`config.mk`:
```
export PLATFORM = asap7
export DESIGN_NAME = fetch_pc_unit
export DESIGN_NICKNAME = d
export VERILOG_FILES = /design/src/rtl/cpu_pkg.sv /design/src/rtl/fetch_pc_unit_pc_next_sel.sv /design/src/rtl/fetch_pc_unit.sv
export SDC_FILE = /design/constraint.sdc
export NUM_CORES = 1
export LEC_CHECK = 0
export ABC_AREA = 0
export ABC_CLOCK_PERIOD_IN_PS = 366
export CAP_MARGIN = 20
export CELL_PAD_IN_SITES_DETAIL_PLACEMENT = 1
export CELL_PAD_IN_SITES_GLOBAL_PLACEMENT = 2
export CORE_MARGIN = 1.2
export CORE_UTILIZATION = 25
export CORNER = TC
export DETAILED_ROUTE_END_ITERATION = 8
export DONT_BUFFER_PORTS = 1
export GPL_TIMING_DRIVEN = 0
export PLACE_DENSITY = 0.57
export SYNTH_ARGS = -nofsm -noshare
export SYNTH_HDL_FRONTEND = slang
export SYNTH_SLANG_ARGS = --single-unit
```
`constraint.sdc`:
```
# times in ps, capacitances in fF
create_clock -name clk -period 366 [get_ports clk]
set_input_delay 54.9 -clock clk [delete_from_list [all_inputs] [get_ports clk]]
set_output_delay 54.9 -clock clk [all_outputs]
set_load 2 [all_outputs]
```
`src/rtl/cpu_pkg.sv`:
```
// Shared CPU definitions: datapath widths, fetch FSM states and program label addresses.
package cpu_pkg;

  localparam int PC_W    = 8;
  localparam int INSTR_W = 32;

  typedef enum logic [1:0] {
    IDLE  = 2'd0,
    FETCH = 2'd1,
    HOLD  = 2'd2,
    HALT  = 2'd3
  } fetch_state_t;

  localparam logic [PC_W-1:0] MAIN    = 8'd4;
  localparam logic [PC_W-1:0] LOOP    = 8'd16;
  localparam logic [PC_W-1:0] SUMA    = 8'd56;
  localparam logic [PC_W-1:0] SUMAAUX = 8'd80;
  localparam logic [PC_W-1:0] DONE    = 8'd112;
  localparam logic [PC_W-1:0] EXIT    = 8'd128;

endpackage

```
`src/rtl/fetch_pc_unit_pc_next_sel.sv`:
```
// Next-PC select: sequential +4 (wrapping) or word-aligned jump target.
module pc_next_sel #(
  parameter int PC_W = 8
) (
  input  logic [PC_W-1:0] instr_pc,
  input  logic            senable,
  input  logic [PC_W-1:0] pc_salto,
  output logic [PC_W-1:0] next_pc
);

  logic [PC_W-1:0] w_seq_pc;
  logic [PC_W-1:0] w_jump_pc;

  // Sum is truncated to PC_W bits, so the PC wraps modulo 2^PC_W.
  assign w_seq_pc  = instr_pc + PC_W'(4);
  assign w_jump_pc = {pc_salto[PC_W-1:2], 2'b00};
  assign next_pc   = senable ? w_jump_pc : w_seq_pc;

endmodule

```
`src/rtl/fetch_pc_unit.sv`:
```
// Fetch stage: holds the PC, fetches one word per req/ack handshake and holds it for the decoder.
module fetch_pc_unit
  import cpu_pkg::*;
#(
  parameter int              N          = INSTR_W,
  parameter int              PC_W       = cpu_pkg::PC_W,
  parameter logic [PC_W-1:0] RESET_ADDR = '0,
  parameter logic [PC_W-1:0] EXIT_ADDR  = PC_W'(128)
) (
  input  logic            clk,
  input  logic            rst_n,
  input  logic            senable,
  input  logic [PC_W-1:0] pc_salto,
  input  logic            stall,
  output logic            imem_req,
  output logic [PC_W-1:0] imem_addr,
  input  logic            imem_ack,
  input  logic [N-1:0]    imem_data,
  output logic [N-1:0]    instruccion,
  output logic            instr_valid,
  output logic [PC_W-1:0] instr_pc,
  output logic [PC_W-1:0] pc,
  output logic            halted,
  output fetch_state_t    o_dbg_state
);

  // Handshake: imem_req stays high in FETCH until a rising edge samples imem_ack=1;
  // that edge captures imem_data. ack may coincide with the first req cycle.
  fetch_state_t    r_state;
  logic [PC_W-1:0] r_pc;
  logic [PC_W-1:0] r_instr_pc;
  logic [N-1:0]    r_instr;
  logic            r_valid;
  logic            r_halted;
  logic [PC_W-1:0] w_next_pc;

  pc_next_sel #(.PC_W(PC_W)) u_pc_next_sel (
    .instr_pc (r_instr_pc),
    .senable  (senable),
    .pc_salto (pc_salto),
    .next_pc  (w_next_pc)
  );

  always_ff @(posedge clk or negedge rst_n) begin
    if (!rst_n) begin
      r_state    <= IDLE;
      r_pc       <= RESET_ADDR;
      r_instr_pc <= '0;
      r_instr    <= '0;
      r_valid    <= 1'b0;
      r_halted   <= 1'b0;
    end else begin
      case (r_state)
        IDLE: r_state <= FETCH;
        FETCH: begin
          if (imem_ack) begin
            r_instr    <= imem_data;
            r_instr_pc <= r_pc;
            r_valid    <= 1'b1;
            r_state    <= HOLD;
          end
        end
        HOLD: begin
          // A stalled instruction is not consumed, so the decoder result is ignored.
          if (!stall) begin
            r_valid <= 1'b0;
            r_pc    <= w_next_pc;
            if (w_next_pc == EXIT_ADDR) begin
              r_state  <= HALT;
              r_halted <= 1'b1;
            end else begin
              r_state <= FETCH;
            end
          end
        end
        HALT: begin
          r_valid  <= 1'b0;
          r_halted <= 1'b1;
        end
        default: r_state <= IDLE;
      endcase
    end
  end

  assign imem_req    = (r_state == FETCH);
  assign imem_addr   = r_pc;
  assign pc          = r_pc;
  assign instruccion = r_instr;
  assign instr_valid = r_valid;
  assign instr_pc    = r_instr_pc;
  assign halted      = r_halted;
  assign o_dbg_state = r_state;

endmodule

```
Yosys cells after proc, flatten, opt, wreduce, memory -nomap -nowiden

Cells that the tools add are included.

Add/subtract/negate cells: 1
Equality and inequality tests: 7
Mux-type cells: 11
Bitwise logic cells: 1
Reductions and logical operators: 9

Operator list:

| operator            | number |
|---|---|
| $reduce_and 3->1    | 3 |
| $add 8x3->8 const B | 1 |
| $eq 8x8->1 const B  | 1 |
| $mux 8              | 1 |
| $mux 2              | 3 |
| $pmux 2 s3          | 1 |
| $reduce_bool 3->1   | 2 |
| $eq 2x2->1 const B  | 2 |
| $mux 1              | 4 |
| $ne 2x2->1 const B  | 2 |
| $reduce_and 2->1    | 2 |
| $pmux 1 s3          | 1 |
| $eq 2x1->1 const B  | 1 |
| $logic_not 2->1     | 1 |
| $ne 2x1->1 const B  | 1 |
| $pmux 1 s2          | 1 |
| $reduce_bool 2->1   | 1 |
| $not 1->1           | 1 |

Register bits after elaboration: 52
Output and inout port bits: 61
Word-level logic and storage cells: 35

Longest topological paths before layout

Gate-level depths: netlist of the first run.

Word-level depth: 6
Depth in mapped cells: 6
Mapped depth without buffers: 5

Hierarchy

A second synthesis of the first run with hierarchy kept.

Cell total of the unflattened synthesis: 271
Area total of the unflattened synthesis: 38.316 um2

Modules (own cells, without submodules):

| module        | instances | cells an instance | area each (um2) | seq. area each (um2) |
|---|---|---|---|---|
| fetch_pc_unit | 1         | 247               | 35.590          | 19.712 |
| pc_next_sel   | 1         | 24                | 2.726           | 0.000 |

Worst setup path after synthesis of the first run

No wires, ideal clock.

Kind: register to register
Start point: reg r_instr_pc[3] (netlist: instr_pc[3])
End point: reg r_halted (netlist: halted)
Data arrival time: 235.5 ps
Data required time: 340.7 ps
Setup slack: 105.2 ps
Cell stages (with the launch flop): 6
Buffers on the path: 0
Path through: DFFASRHQNx1 -> OR5x1 -> XNOR2x1 -> OA21x2 -> OR4x1 -> OAI21x1

Word-level cells in the longest chain between the ends: 5

Ends and longest elaborated chain:

| what                       | RTL line                        | source |
|---|---|---|
| start: declaration         | fetch_pc_unit.sv:31             | `logic [PC_W-1:0] r_instr_pc;` |
| start signal: assignment   | fetch_pc_unit.sv:58             | `r_instr_pc <= r_pc;` |
| $add 8x3->8                | fetch_pc_unit_pc_next_sel.sv:15 | `assign w_seq_pc = instr_pc + PC_W'(4);` |
| $mux 8                     | fetch_pc_unit_pc_next_sel.sv:17 | `assign next_pc = senable ? w_jump_pc : w_seq_pc;` |
| $eq 8x8->1                 | fetch_pc_unit.sv:68             | `if (w_next_pc == EXIT_ADDR) begin` |
| $ne 2x2->1 (no line)       | -                               |  |
| $reduce_and 3->1 (no line) | -                               |  |
| end signal: assignment     | fetch_pc_unit.sv:51             | `r_halted <= 1'b0;` |
| end signal: assignment     | fetch_pc_unit.sv:70             | `r_halted <= 1'b1;` |
| end signal: assignment     | fetch_pc_unit.sv:78             | `r_halted <= 1'b1;` |
| end: declaration           | fetch_pc_unit.sv:34             | `logic r_halted;` |

Every way passes these cells.
A chain may end at the register's enable or synchronous reset.

Worst setup path after layout of the first run

Start point: reg r_state[0] (netlist: o_dbg_state[0])
End point: reg r_instr_pc[7] (netlist: instr_pc[7])

Word-level cells in the longest chain between the ends: 2

Ends and longest elaborated chain:

| what                       | RTL line            | source |
|---|---|---|
| start: declaration         | fetch_pc_unit.sv:29 | `fetch_state_t r_state;` |
| start signal: assignment   | fetch_pc_unit.sv:46 | `r_state <= IDLE;` |
| start signal: assignment   | fetch_pc_unit.sv:54 | `IDLE: r_state <= FETCH;` |
| start signal: assignment   | fetch_pc_unit.sv:60 | `r_state <= HOLD;` |
| $eq 2x1->1                 | fetch_pc_unit.sv:53 | `case (r_state)` |
| $reduce_and 2->1 (no line) | -                   |  |

Every way passes these cells.

==> impl_metrics.tcl, run 1 <==
set metrics [dict create \
    status "finished clean" \
    fp.dieArea_um2 208 \
    n_fill_cell 772 \
    cts_setup_buffers 0 \
    reg2reg_depth 5 \
    cts_made_buffers 5 \
    power_density_nw_per_um2 17400 \
    clk_latency_ps 62 \
    synth_seq_cells 52 \
    setup_tns_ps 0 \
    worstPathArrival_ps 347 \
    clk_pin_slew_ps 31 \
    start_kind "register" \
    via_per_inst 5.85 \
    end_kind "register" \
    ant_nets 0 \
    setup_viol 0 \
    wl_um 898 \
    synth.avg_cell_area_um2 0.139 \
    root_buffer "BUFx4" \
    initial_core_util_pct 25.4 \
    finalCriticalPeriod_ps 302 \
    netlist_area_um2 36.2 \
    maxSlewViolCount 0 \
    io_pins 106 \
    grt_pass1_vias 2307 \
    area_growth_pct 15.9 \
    yosys.area_share.adder_pct 0 \
    vdd_drop_max_uv 2450 \
    grt_max_degree 53 \
    hpwl_um 649 \
    cts_tree "done" \
    nets 366 \
    timing.hold.ws_ps 7.60 \
    fin_skew_ps 4.69 \
    ys_seq_area_share_pct 54.4 \
    mostFrequentLayoutCells "55 x INVx1, 52 x DFFASRHQNx1, 52 x TIEHIx1" \
    synthSimpleGateAreaFrac_pct 16.9 \
    grtUsageTotal_pct 5.31 \
    synth_async_sr_flop_share_pct 100 \
    ys.warnings.count 1 \
    drc 0 \
    num_rows 44 \
    rsz0062_at_grt "no" \
    hold_viol_final 0 \
    grt_pass1_wl_um 1340 \
    crit_required_ps 411 \
    finalCritPeriodShare_pct 82.6 \
    p_leak_nw 27.6 \
    num_antenna_cells 0 \
    syn_inst 261 \
    max_freq_ghz 3.31 \
    drive_gt1_share_pct 27.4 \
    maxCapViolations 0 \
    whs_path_depth 2 \
    synth_flop_cell "DFFASRHQNx1" \
    worst_pin_slew_ps 240 \
    ys_types 21 \
    htree_levels 2 \
    cts.sinks 52 \
    synth_xor_area_share_pct 1.37 \
    final_common_cell "INVx1" \
    die_y_um 14.4 \
    hold_path.class "in -> reg" \
    maxSlewHeadroom_pct 25.1 \
    core_area_um2 142 \
    synth-compound-area-share_pct 16.3 \
    io_buffer_count 0 \
    die_w_um 14.4 \
    critical_path_class "reg -> reg" \
    first_pass_iters 3 \
    wl_per_cell_um 2.20 \
    cp_max_fo 10 \
    placed_area_um2 41.0 \
    grt_remaining_overflow 0 \
    synth_comb_area_leader "simple AND/OR/NAND/NOR gates" \
    vias 2394 \
    total_power_mw 0.728 \
    fin_area_um2 42.0 \
    cts_buffer_depth 2 \
    place.gp.congestion 0.530 \
    drtIter0Drc 31 \
]
## critical path, stage by stage (launching register included)
cell,delay [ps]
DFFASRHQNx1,84
INVx1,44
AND3x1,44
BUFx2,37
BUFx2,41
OA21x2,30
## repair_timing
action	4_1_cts	5_1_grt
hold buffers	2	0
resized for setup	0	0
endpoints found under the hold margin	53	0
## cell families (layout without fill, tap and decap cells)
| family | after synthesis | count (layout) |
|---|---|---|
| AO/OA/AOI/OAI | 61 | 61 |
| XOR/XNOR | 3 | 3 |
| buffers and inverters | 75 | 84 |
| flip-flops | 52 | 52 |
| other | 1 | 52 |
| AND/OR/NAND/NOR | 69 | 69 |
## metrics by stage
| step | worst slack [ps] | cells | utilization [%] |
|---|---|---|---|
| 5_1_grt | 45.1 | 409 | 29.5 |
| 3_3_place_gp | 64.0 | 400 | 28.8 |
| 2_1_floorplan | 105 | 312 | - |
| 4_1_cts | 58.9 | 409 | 29.5 |
| 3_5_place_dp | 65.1 | 400 | 28.8 |
| 6_report | 63.7 | 409 | 29.5 |
## Yosys cell counts (3+ instances only)
library cell,n,area [um^2]
INVx1,55,2.41
DFFASRHQNx1,52,19.7
AND2x2,37,3.24
AO21x1,35,3.06
BUFx2,19,1.39
OA21x2,16,1.63
NAND2x1,15,1.31
OR3x1,8,0.700
OAI21x1,4,0.467
AND3x1,3,0.262
## flip-flops by register name, summed over array words and instances (netlist names)
signal and cells:
halted 1, imem_addr 8, instr_pc 8, instr_valid 1
instruccion 32, o_dbg_state 2
## routing by layer
layer	vias to the layer above	wire length (um)	track usage, %
M7	-	0	0
M6	0	0	0
M5	0	91	3.16
M4	75	90	2.72
M3	145	381	9.73
M2	1315	334	10.7
M1	859	-	-
## layout make-up
| type | count | area (um^2) | area share, % |
|---|---|---|---|
| buffer | 20 | 1.53 | 3.65 |
| clock buffer | 6 | 0.714 | 1.70 |
| clock inverter | 1 | 0.0875 | 0.208 |
| inverter | 55 | 2.41 | 5.73 |
| multi-input combinational | 133 | 12.5 | 29.8 |
| sequential | 52 | 19.7 | 47.0 |
| tap | 88 | 2.57 | 6.12 |
| tie | 52 | 2.27 | 5.42 |
| timing repair buffer | 2 | 0.146 | 0.347 |
## worst paths after layout
| path | to | start | slack, ps |
|---|---|---|---|
| worst max-delay path | instr_pc[7]$_DFFE_PN0P_ | o_dbg_state[0]$_DFFE_PN0P_ | 64 |
| worst min-delay path | instruccion[18]$_DFFE_PN0P_ | imem_data[18] | 8 |
| worst max register to register | instr_pc[7]$_DFFE_PN0P_ | o_dbg_state[0]$_DFFE_PN0P_ | 64 |
| worst min register to register | imem_addr[1]$_DFFE_PN0P_ | instr_pc[1]$_DFFE_PN0P_ | 61 |
| max in group asynchronous | instruccion[9]$_DFFE_PN0P_ | rst_n | 277 |
| min in group asynchronous | instruccion[30]$_DFFE_PN0P_ | rst_n | 37 |
## report_power, final
group | internal (mW) | leakage [nW] | switching, mW
logic | 0.133 | 17.6 | 0.187
registers | 0.272 | 9.00 | 0.0430
clock network | 0.0378 | 1.01 | 0.0562
Note: power is estimated with default switching activity, not from simulation.
==> run 2, diff against run 1 <==
--- a/config.mk
+++ b/config.mk
@@ -6,7 +6,7 @@
 export NUM_CORES = 1
 export LEC_CHECK = 0
 export ABC_AREA = 0
-export ABC_CLOCK_PERIOD_IN_PS = 366
+export ABC_CLOCK_PERIOD_IN_PS = 320
 export CAP_MARGIN = 20
 export CELL_PAD_IN_SITES_DETAIL_PLACEMENT = 1
 export CELL_PAD_IN_SITES_GLOBAL_PLACEMENT = 2
==> constraint.sdc (replaced) <==
# times in ps, capacitances in fF
create_clock -name clk -period 320 [get_ports clk]
set_input_delay 48 -clock clk [delete_from_list [all_inputs] [get_ports clk]]
set_output_delay 48 -clock clk [all_outputs]
set_load 2 [all_outputs]
==> impl_metrics.tcl, run 2 (same netlist as run 1, synthesis figures left out) <==
set metrics [dict create \
    cts.sinks 52 \
    cts_tree "done" \
    cts_setup_buffers 0 \
    crit_path_frequent_cell "BUFx2" \
    vias 2536 \
    clk_latency_ps 61 \
    htree_levels 2 \
    fp.dieArea_um2 208 \
    hold_path_end "instruccion[10]$_DFFE_PN0P_" \
    critical_path_class "reg -> reg" \
    grt_max_degree 53 \
    grt_remaining_overflow 0 \
    hold_path.class "in -> reg" \
    first_pass_iters 3 \
    seqPwrFrac_pct 42.9 \
    num_antenna_cells 0 \
    fin_ws_ps 30.2 \
    critPathSlowestCell "DFFASRHQNx1" \
    place.gp.congestion 0.530 \
    fin_skew_ps 4.05 \
    hpwl_um 649 \
    cts_buffer_depth 2 \
    grt_pass1_vias 2344 \
    die_y_um 14.4 \
    finalCriticalPeriod_ps 290 \
    core_area_um2 142 \
    grt_pass1_wl_um 1340 \
    rsz0062_at_grt "no" \
    grtUsageTotal_pct 5.32 \
    worstPathArrival_ps 334 \
    via_per_inst 5.75 \
    post-place-ws_ps 19.1 \
    critPathTopFamily "buffers and inverters" \
    wl_per_cell_um 2.08 \
    swShare_pct 39.2 \
    io_pins 106 \
    worstPathCellList "INVx2 -> AND3x1 -> BUFx2 -> BUFx2 -> OA21x2" \
    min_from "imem_data[10]" \
    wl_um 918 \
    hold_viol_final 0 \
    maxSlewViolCount 0 \
    reg2reg_depth 5 \
    area_growth_pct 22.3 \
    drc 0 \
    final_common_cell "INVx1" \
    cp_max_fo 10 \
    initial_core_util_pct 25.4 \
    cpPeakStageDelay_ps 86 \
    mostFrequentLayoutCells "54 x INVx1, 53 x BUFx2, 52 x DFFASRHQNx1, 52 x TIEHIx1, 37 x AND2x2" \
    p_int_mw 0.511 \
    die_w_um 14.4 \
    reg2reg_setup_slack_ps 30 \
    num_rows 44 \
    setup_tns_ps 0 \
    nets 398 \
    end_kind "register" \
    cts_made_buffers 5 \
    maxSlewHeadroom_pct 25.1 \
    critical_path_buf_inv_count 3 \
    comb_power_share_pct 44.4 \
    rr_endpoint "instr_pc[7]$_DFFE_PN0P_" \
    crit_required_ps 365 \
    p_leak_nw 29.8 \
    largest_reg_flops 32 \
    whs_path_depth 2 \
    drive_gt1_share_pct 34.3 \
    io_buffer_count 0 \
    ant_nets 0 \
    clkPwrFrac_pct 12.7 \
    maxCapViolations 0 \
    max_freq_ghz 3.45 \
    root_buffer "BUFx4" \
    status "finished clean" \
    setup_viol 0 \
    power_density_nw_per_um2 19000 \
    finalCritPeriodShare_pct 90.6 \
    start_kind "register" \
    vdd_drop_max_uv 2810 \
    drtIter0Drc 38 \
    worst_pin_slew_ps 240 \
    power_switching_mw 0.329 \
    clk_pin_slew_ps 29 \
    r2r_start "o_dbg_state[0]$_DFFE_PN0P_" \
]
## run 2: cell types whose count changed in the layout (fill, tap and decap cells not counted)
cell,change
BUFx2,+32
INVx1,-1
INVx2,+1
## run 2: cell type report
class	instances	area, um^2
tap	88	2.57
sequential	52	19.7
multi-input combinational	133	12.5
tie	52	2.27
timing repair buffer	34	2.48
fill	796	98.1
buffer	20	1.53
clock buffer	6	0.714
inverter	55	2.42
clock inverter	1	0.0875
## run 2: worst max-delay path by stage
| stage | from | end | slack [ps] | cells after the start |
|---|---|---|---|---|
| after global routing | o_dbg_state[0]$_DFFE_PN0P_ | instr_pc[5]$_DFFE_PN0P_ | 14 | 5 |
| after detailed placement | o_dbg_state[0]$_DFFE_PN0P_ | instr_pc[6]$_DFFE_PN0P_ | 19 | 5 |
| after global placement | o_dbg_state[0]$_DFFE_PN0P_ | instr_pc[7]$_DFFE_PN0P_ | 18 | 5 |
| after CTS | o_dbg_state[0]$_DFFE_PN0P_ | instr_pc[7]$_DFFE_PN0P_ | 13 | 5 |
| final | o_dbg_state[0]$_DFFE_PN0P_ | instr_pc[7]$_DFFE_PN0P_ | 30 | 5 |
| after floorplan | instr_pc[3]$_DFFE_PN0P_ | halted$_DFFE_PN0P_ | 59 | 5 |
## run 2: worst register-to-register path: cells and delay by family, from the launching register on
family                 cells  stage delay [ps]
and+or+nand+nor            1               41
buffers and inverters      3              113
DFF                        1               86
AOI/OAI and AO/OA          1               34
## run 2: timing repair
action                                 CTS  global route
hold buffers                             9            25
setup endpoints to repair                0             4
resized for setup                        0             1
endpoints found under the hold margin   60            25
## run 2: power by group through the flow
stage / logic (mW) / clock network [mW] / registers, mW
detailed placement: 0.368 / 0 / 0.366
finish: 0.373 / 0.106 / 0.360
global route: 0.397 / 0.119 / 0.366
global placement: 0.366 / 0 / 0.367
floorplan: 0.327 / 0 / 0.360
CTS: 0.376 / 0.112 / 0.361
## run 2: per-stage QoR
stage | std cells | power, mW | hold WS [ps] | area (um^2) | utilization (%)
after floorplan | 312 | 0.686 | 26.8 | 38.4 | -
after global placement | 400 | 0.733 | 27.9 | 41.0 | 28.8
after detailed placement | 400 | 0.735 | 27.8 | 41.0 | 28.8
after CTS | 416 | 0.849 | 0.00505 | 42.5 | 29.8
after global routing | 441 | 0.882 | 0.114 | 44.3 | 31.1
final | 441 | 0.840 | 4.24 | 44.3 | 31.1
## run 2: per-layer routing
metal | global-route usage (%) | wire, um | share of wire (%) | up-vias
M1 | - | - | - | 923
M2 | 10.7 | 334 | 36 | 1388
M3 | 9.78 | 409 | 45 | 157
M4 | 2.72 | 89 | 9.7 | 68
M5 | 3.16 | 84 | 9.2 | 0
M6 | 0 | 0 | 0 | 0
M7 | 0 | 0 | 0 | -
==> run 3, diff against run 2 <==
--- a/config.mk
+++ b/config.mk
@@ -13,10 +13,11 @@
 export CORE_MARGIN = 1.2
 export CORE_UTILIZATION = 25
 export CORNER = TC
+export CTS_BUF_LIST = BUFx8_ASAP7_75t_R BUFx16f_ASAP7_75t_R
 export DETAILED_ROUTE_END_ITERATION = 8
 export DONT_BUFFER_PORTS = 1
 export GPL_TIMING_DRIVEN = 0
-export PLACE_DENSITY = 0.57
+export PLACE_DENSITY_LB_ADDON = 0.2
 export SYNTH_ARGS = -nofsm -noshare
 export SYNTH_HDL_FRONTEND = slang
 export SYNTH_SLANG_ARGS = --single-unit
==> impl_metrics.tcl, run 3 (same netlist as run 1, synthesis figures left out) <==
set metrics [dict create \
    place.gp.congestion 0.526 \
    finalCritPeriodShare_pct 93.9 \
    grtUsageTotal_pct 5.31 \
    worstPathCellList "INVx1 -> AND3x1 -> BUFx2 -> BUFx2 -> OA21x2" \
    wl_um 895 \
    rsz0062_at_grt "no" \
    cts_tree "done" \
    total_power_mw 0.849 \
    cts_setup_buffers 0 \
    fin_skew_ps 3.17 \
    cts_buffer_depth 2 \
    reg2reg_depth 5 \
    setup_viol 0 \
    largest_reg_flops 32 \
    comb_power_share_pct 43.0 \
    wl_per_cell_um 2.19 \
    clk_latency_ps 52 \
    drive_gt1_share_pct 27.2 \
    end_kind "register" \
    via_per_inst 5.81 \
    critPathSlowestCell "DFFASRHQNx1" \
    first_pass_iters 3 \
    dpl.cell_count 400 \
    critical_path_class "reg -> reg" \
    grt_pass1_wl_um 1350 \
    num_antenna_cells 0 \
    cp_max_fo 10 \
    htree_levels 2 \
    post_cts_resized 0 \
    area_growth_pct 16.3 \
    drtIter0Drc 56 \
    vdd_drop_max_uv 3000 \
    route.m3.wl_um 375 \
    swShare_pct 38.8 \
    drc 0 \
    io_pins 106 \
    whs_path_depth 2 \
    initial_core_util_pct 25.4 \
    hpwl_um 652 \
    cpPeakStageDelay_ps 81 \
    finalCriticalPeriod_ps 301 \
    worst_pin_slew_ps 241 \
    wl_m2_um 348 \
    clk_pin_slew_ps 20 \
    fp.dieArea_um2 208 \
    ant_nets 0 \
    maxCapViolations 0 \
    final_cell_count_no_fill 408 \
    top_layer_used "M5" \
    root_buffer "BUFx8" \
    seqPwrFrac_pct 42.6 \
    crit_path_frequent_cell "BUFx2" \
    vias 2372 \
    p_leak_nw 27.9 \
    power_density_nw_per_um2 20200 \
    io_buffer_count 0 \
    nets 365 \
    max_freq_ghz 3.33 \
    hold_viol_final 0 \
    grt_max_degree 53 \
    power_switching_mw 0.329 \
    p_int_mw 0.519 \
    grt_pass1_vias 2346 \
    final_common_cell "INVx1" \
    num_rows 44 \
    setup_tns_ps 0 \
    routed-wl-m4_um 85 \
    core_area_um2 142 \
    cts_made_buffers 5 \
    maxSlewViolCount 0 \
    crit_required_ps 353 \
    grt_remaining_overflow 0 \
    hold_path.class "in -> reg" \
    die_y_um 14.4 \
    clkPwrFrac_pct 14.4 \
    mostFrequentLayoutCells "55 x INVx1, 52 x DFFASRHQNx1, 52 x TIEHIx1" \
    start_kind "register" \
    cts.sinks 52 \
    maxSlewHeadroom_pct 24.8 \
    worstPathArrival_ps 334 \
    status "finished clean" \
    die_w_um 14.4 \
]
run 3: cell types whose count changed in the layout (fill, tap and decap cells not counted):
cell / before / now
BUFx4: 5 / 0
INVx1: 54 / 55
BUFx2: 53 / 20
BUFx10: 1 / 0
BUFx8: 0 / 5
run 3: stage by stage:
| step | hold slack [ps] | util [%] | area [um^2] | worst slack (ps) |
|---|---|---|---|---|
| floorplan | 26.8 | - | 38.4 | 59.2 |
| global placement | 27.9 | 28.8 | 41.0 | 17.7 |
| detailed placement | 27.7 | 28.8 | 41.0 | 17.3 |
| CTS | 4.40 | 29.6 | 42.1 | 13.6 |
| global route | 2.78 | 29.6 | 42.1 | 4.51 |
| finish | 6.59 | 29.6 | 42.1 | 19.4 |
run 3: critical path, delay by kind of cell (launching register included):
family / cells / cell delay (ps)
AOI/OAI and AO/OA: 1 / 30
and+or+nand+nor: 1 / 45
DFF: 1 / 81
buffers and inverters: 3 / 125
run 3: layout make-up:
cell class	count	area, um^2
fill	801	100
sequential	52	19.7
multi-input combinational	133	12.5
tap	88	2.57
inverter	55	2.41
tie	52	2.27
buffer	20	1.53
clock buffer	5	0.875
clock inverter	2	0.146
timing repair buffer	1	0.0729
run 3: power groups by stage:
stage / combinational (mW) / sequential, mW / clock (mW)
finish: 0.365 / 0.361 / 0.122
floorplan: 0.327 / 0.360 / 0
CTS: 0.374 / 0.362 / 0.127
global route: 0.391 / 0.367 / 0.133
global placement: 0.366 / 0.367 / 0
detailed placement: 0.367 / 0.367 / 0
run 3: worst paths after layout:
check | slack, ps | end | start
max | 19 | instr_pc[5]$_DFFE_PN0P_ | o_dbg_state[0]$_DFFE_PN0P_
min | 7 | halted$_DFFE_PN0P_ | stall
max reg2reg | 19 | instr_pc[5]$_DFFE_PN0P_ | o_dbg_state[0]$_DFFE_PN0P_
min reg2reg | 63 | imem_addr[0]$_DFFE_PN0P_ | imem_addr[0]$_DFFE_PN0P_
max in group asynchronous | 230 | instruccion[9]$_DFFE_PN0P_ | rst_n
min in group asynchronous | 40 | instruccion[28]$_DFFE_PN0P_ | rst_n
run 3: timing repair:
item                                    CTS  global route
hold buffers                              1             0
endpoints found under the hold margin    52             0
endpoints found under the setup margin    0             0
run 3: per-layer routing:
layer	up-vias	track usage, %
M5	0	2.98
M1	857	-
M3	134	9.43
M2	1312	11.0
M7	-	0
M6	0	0
M4	69	3.03
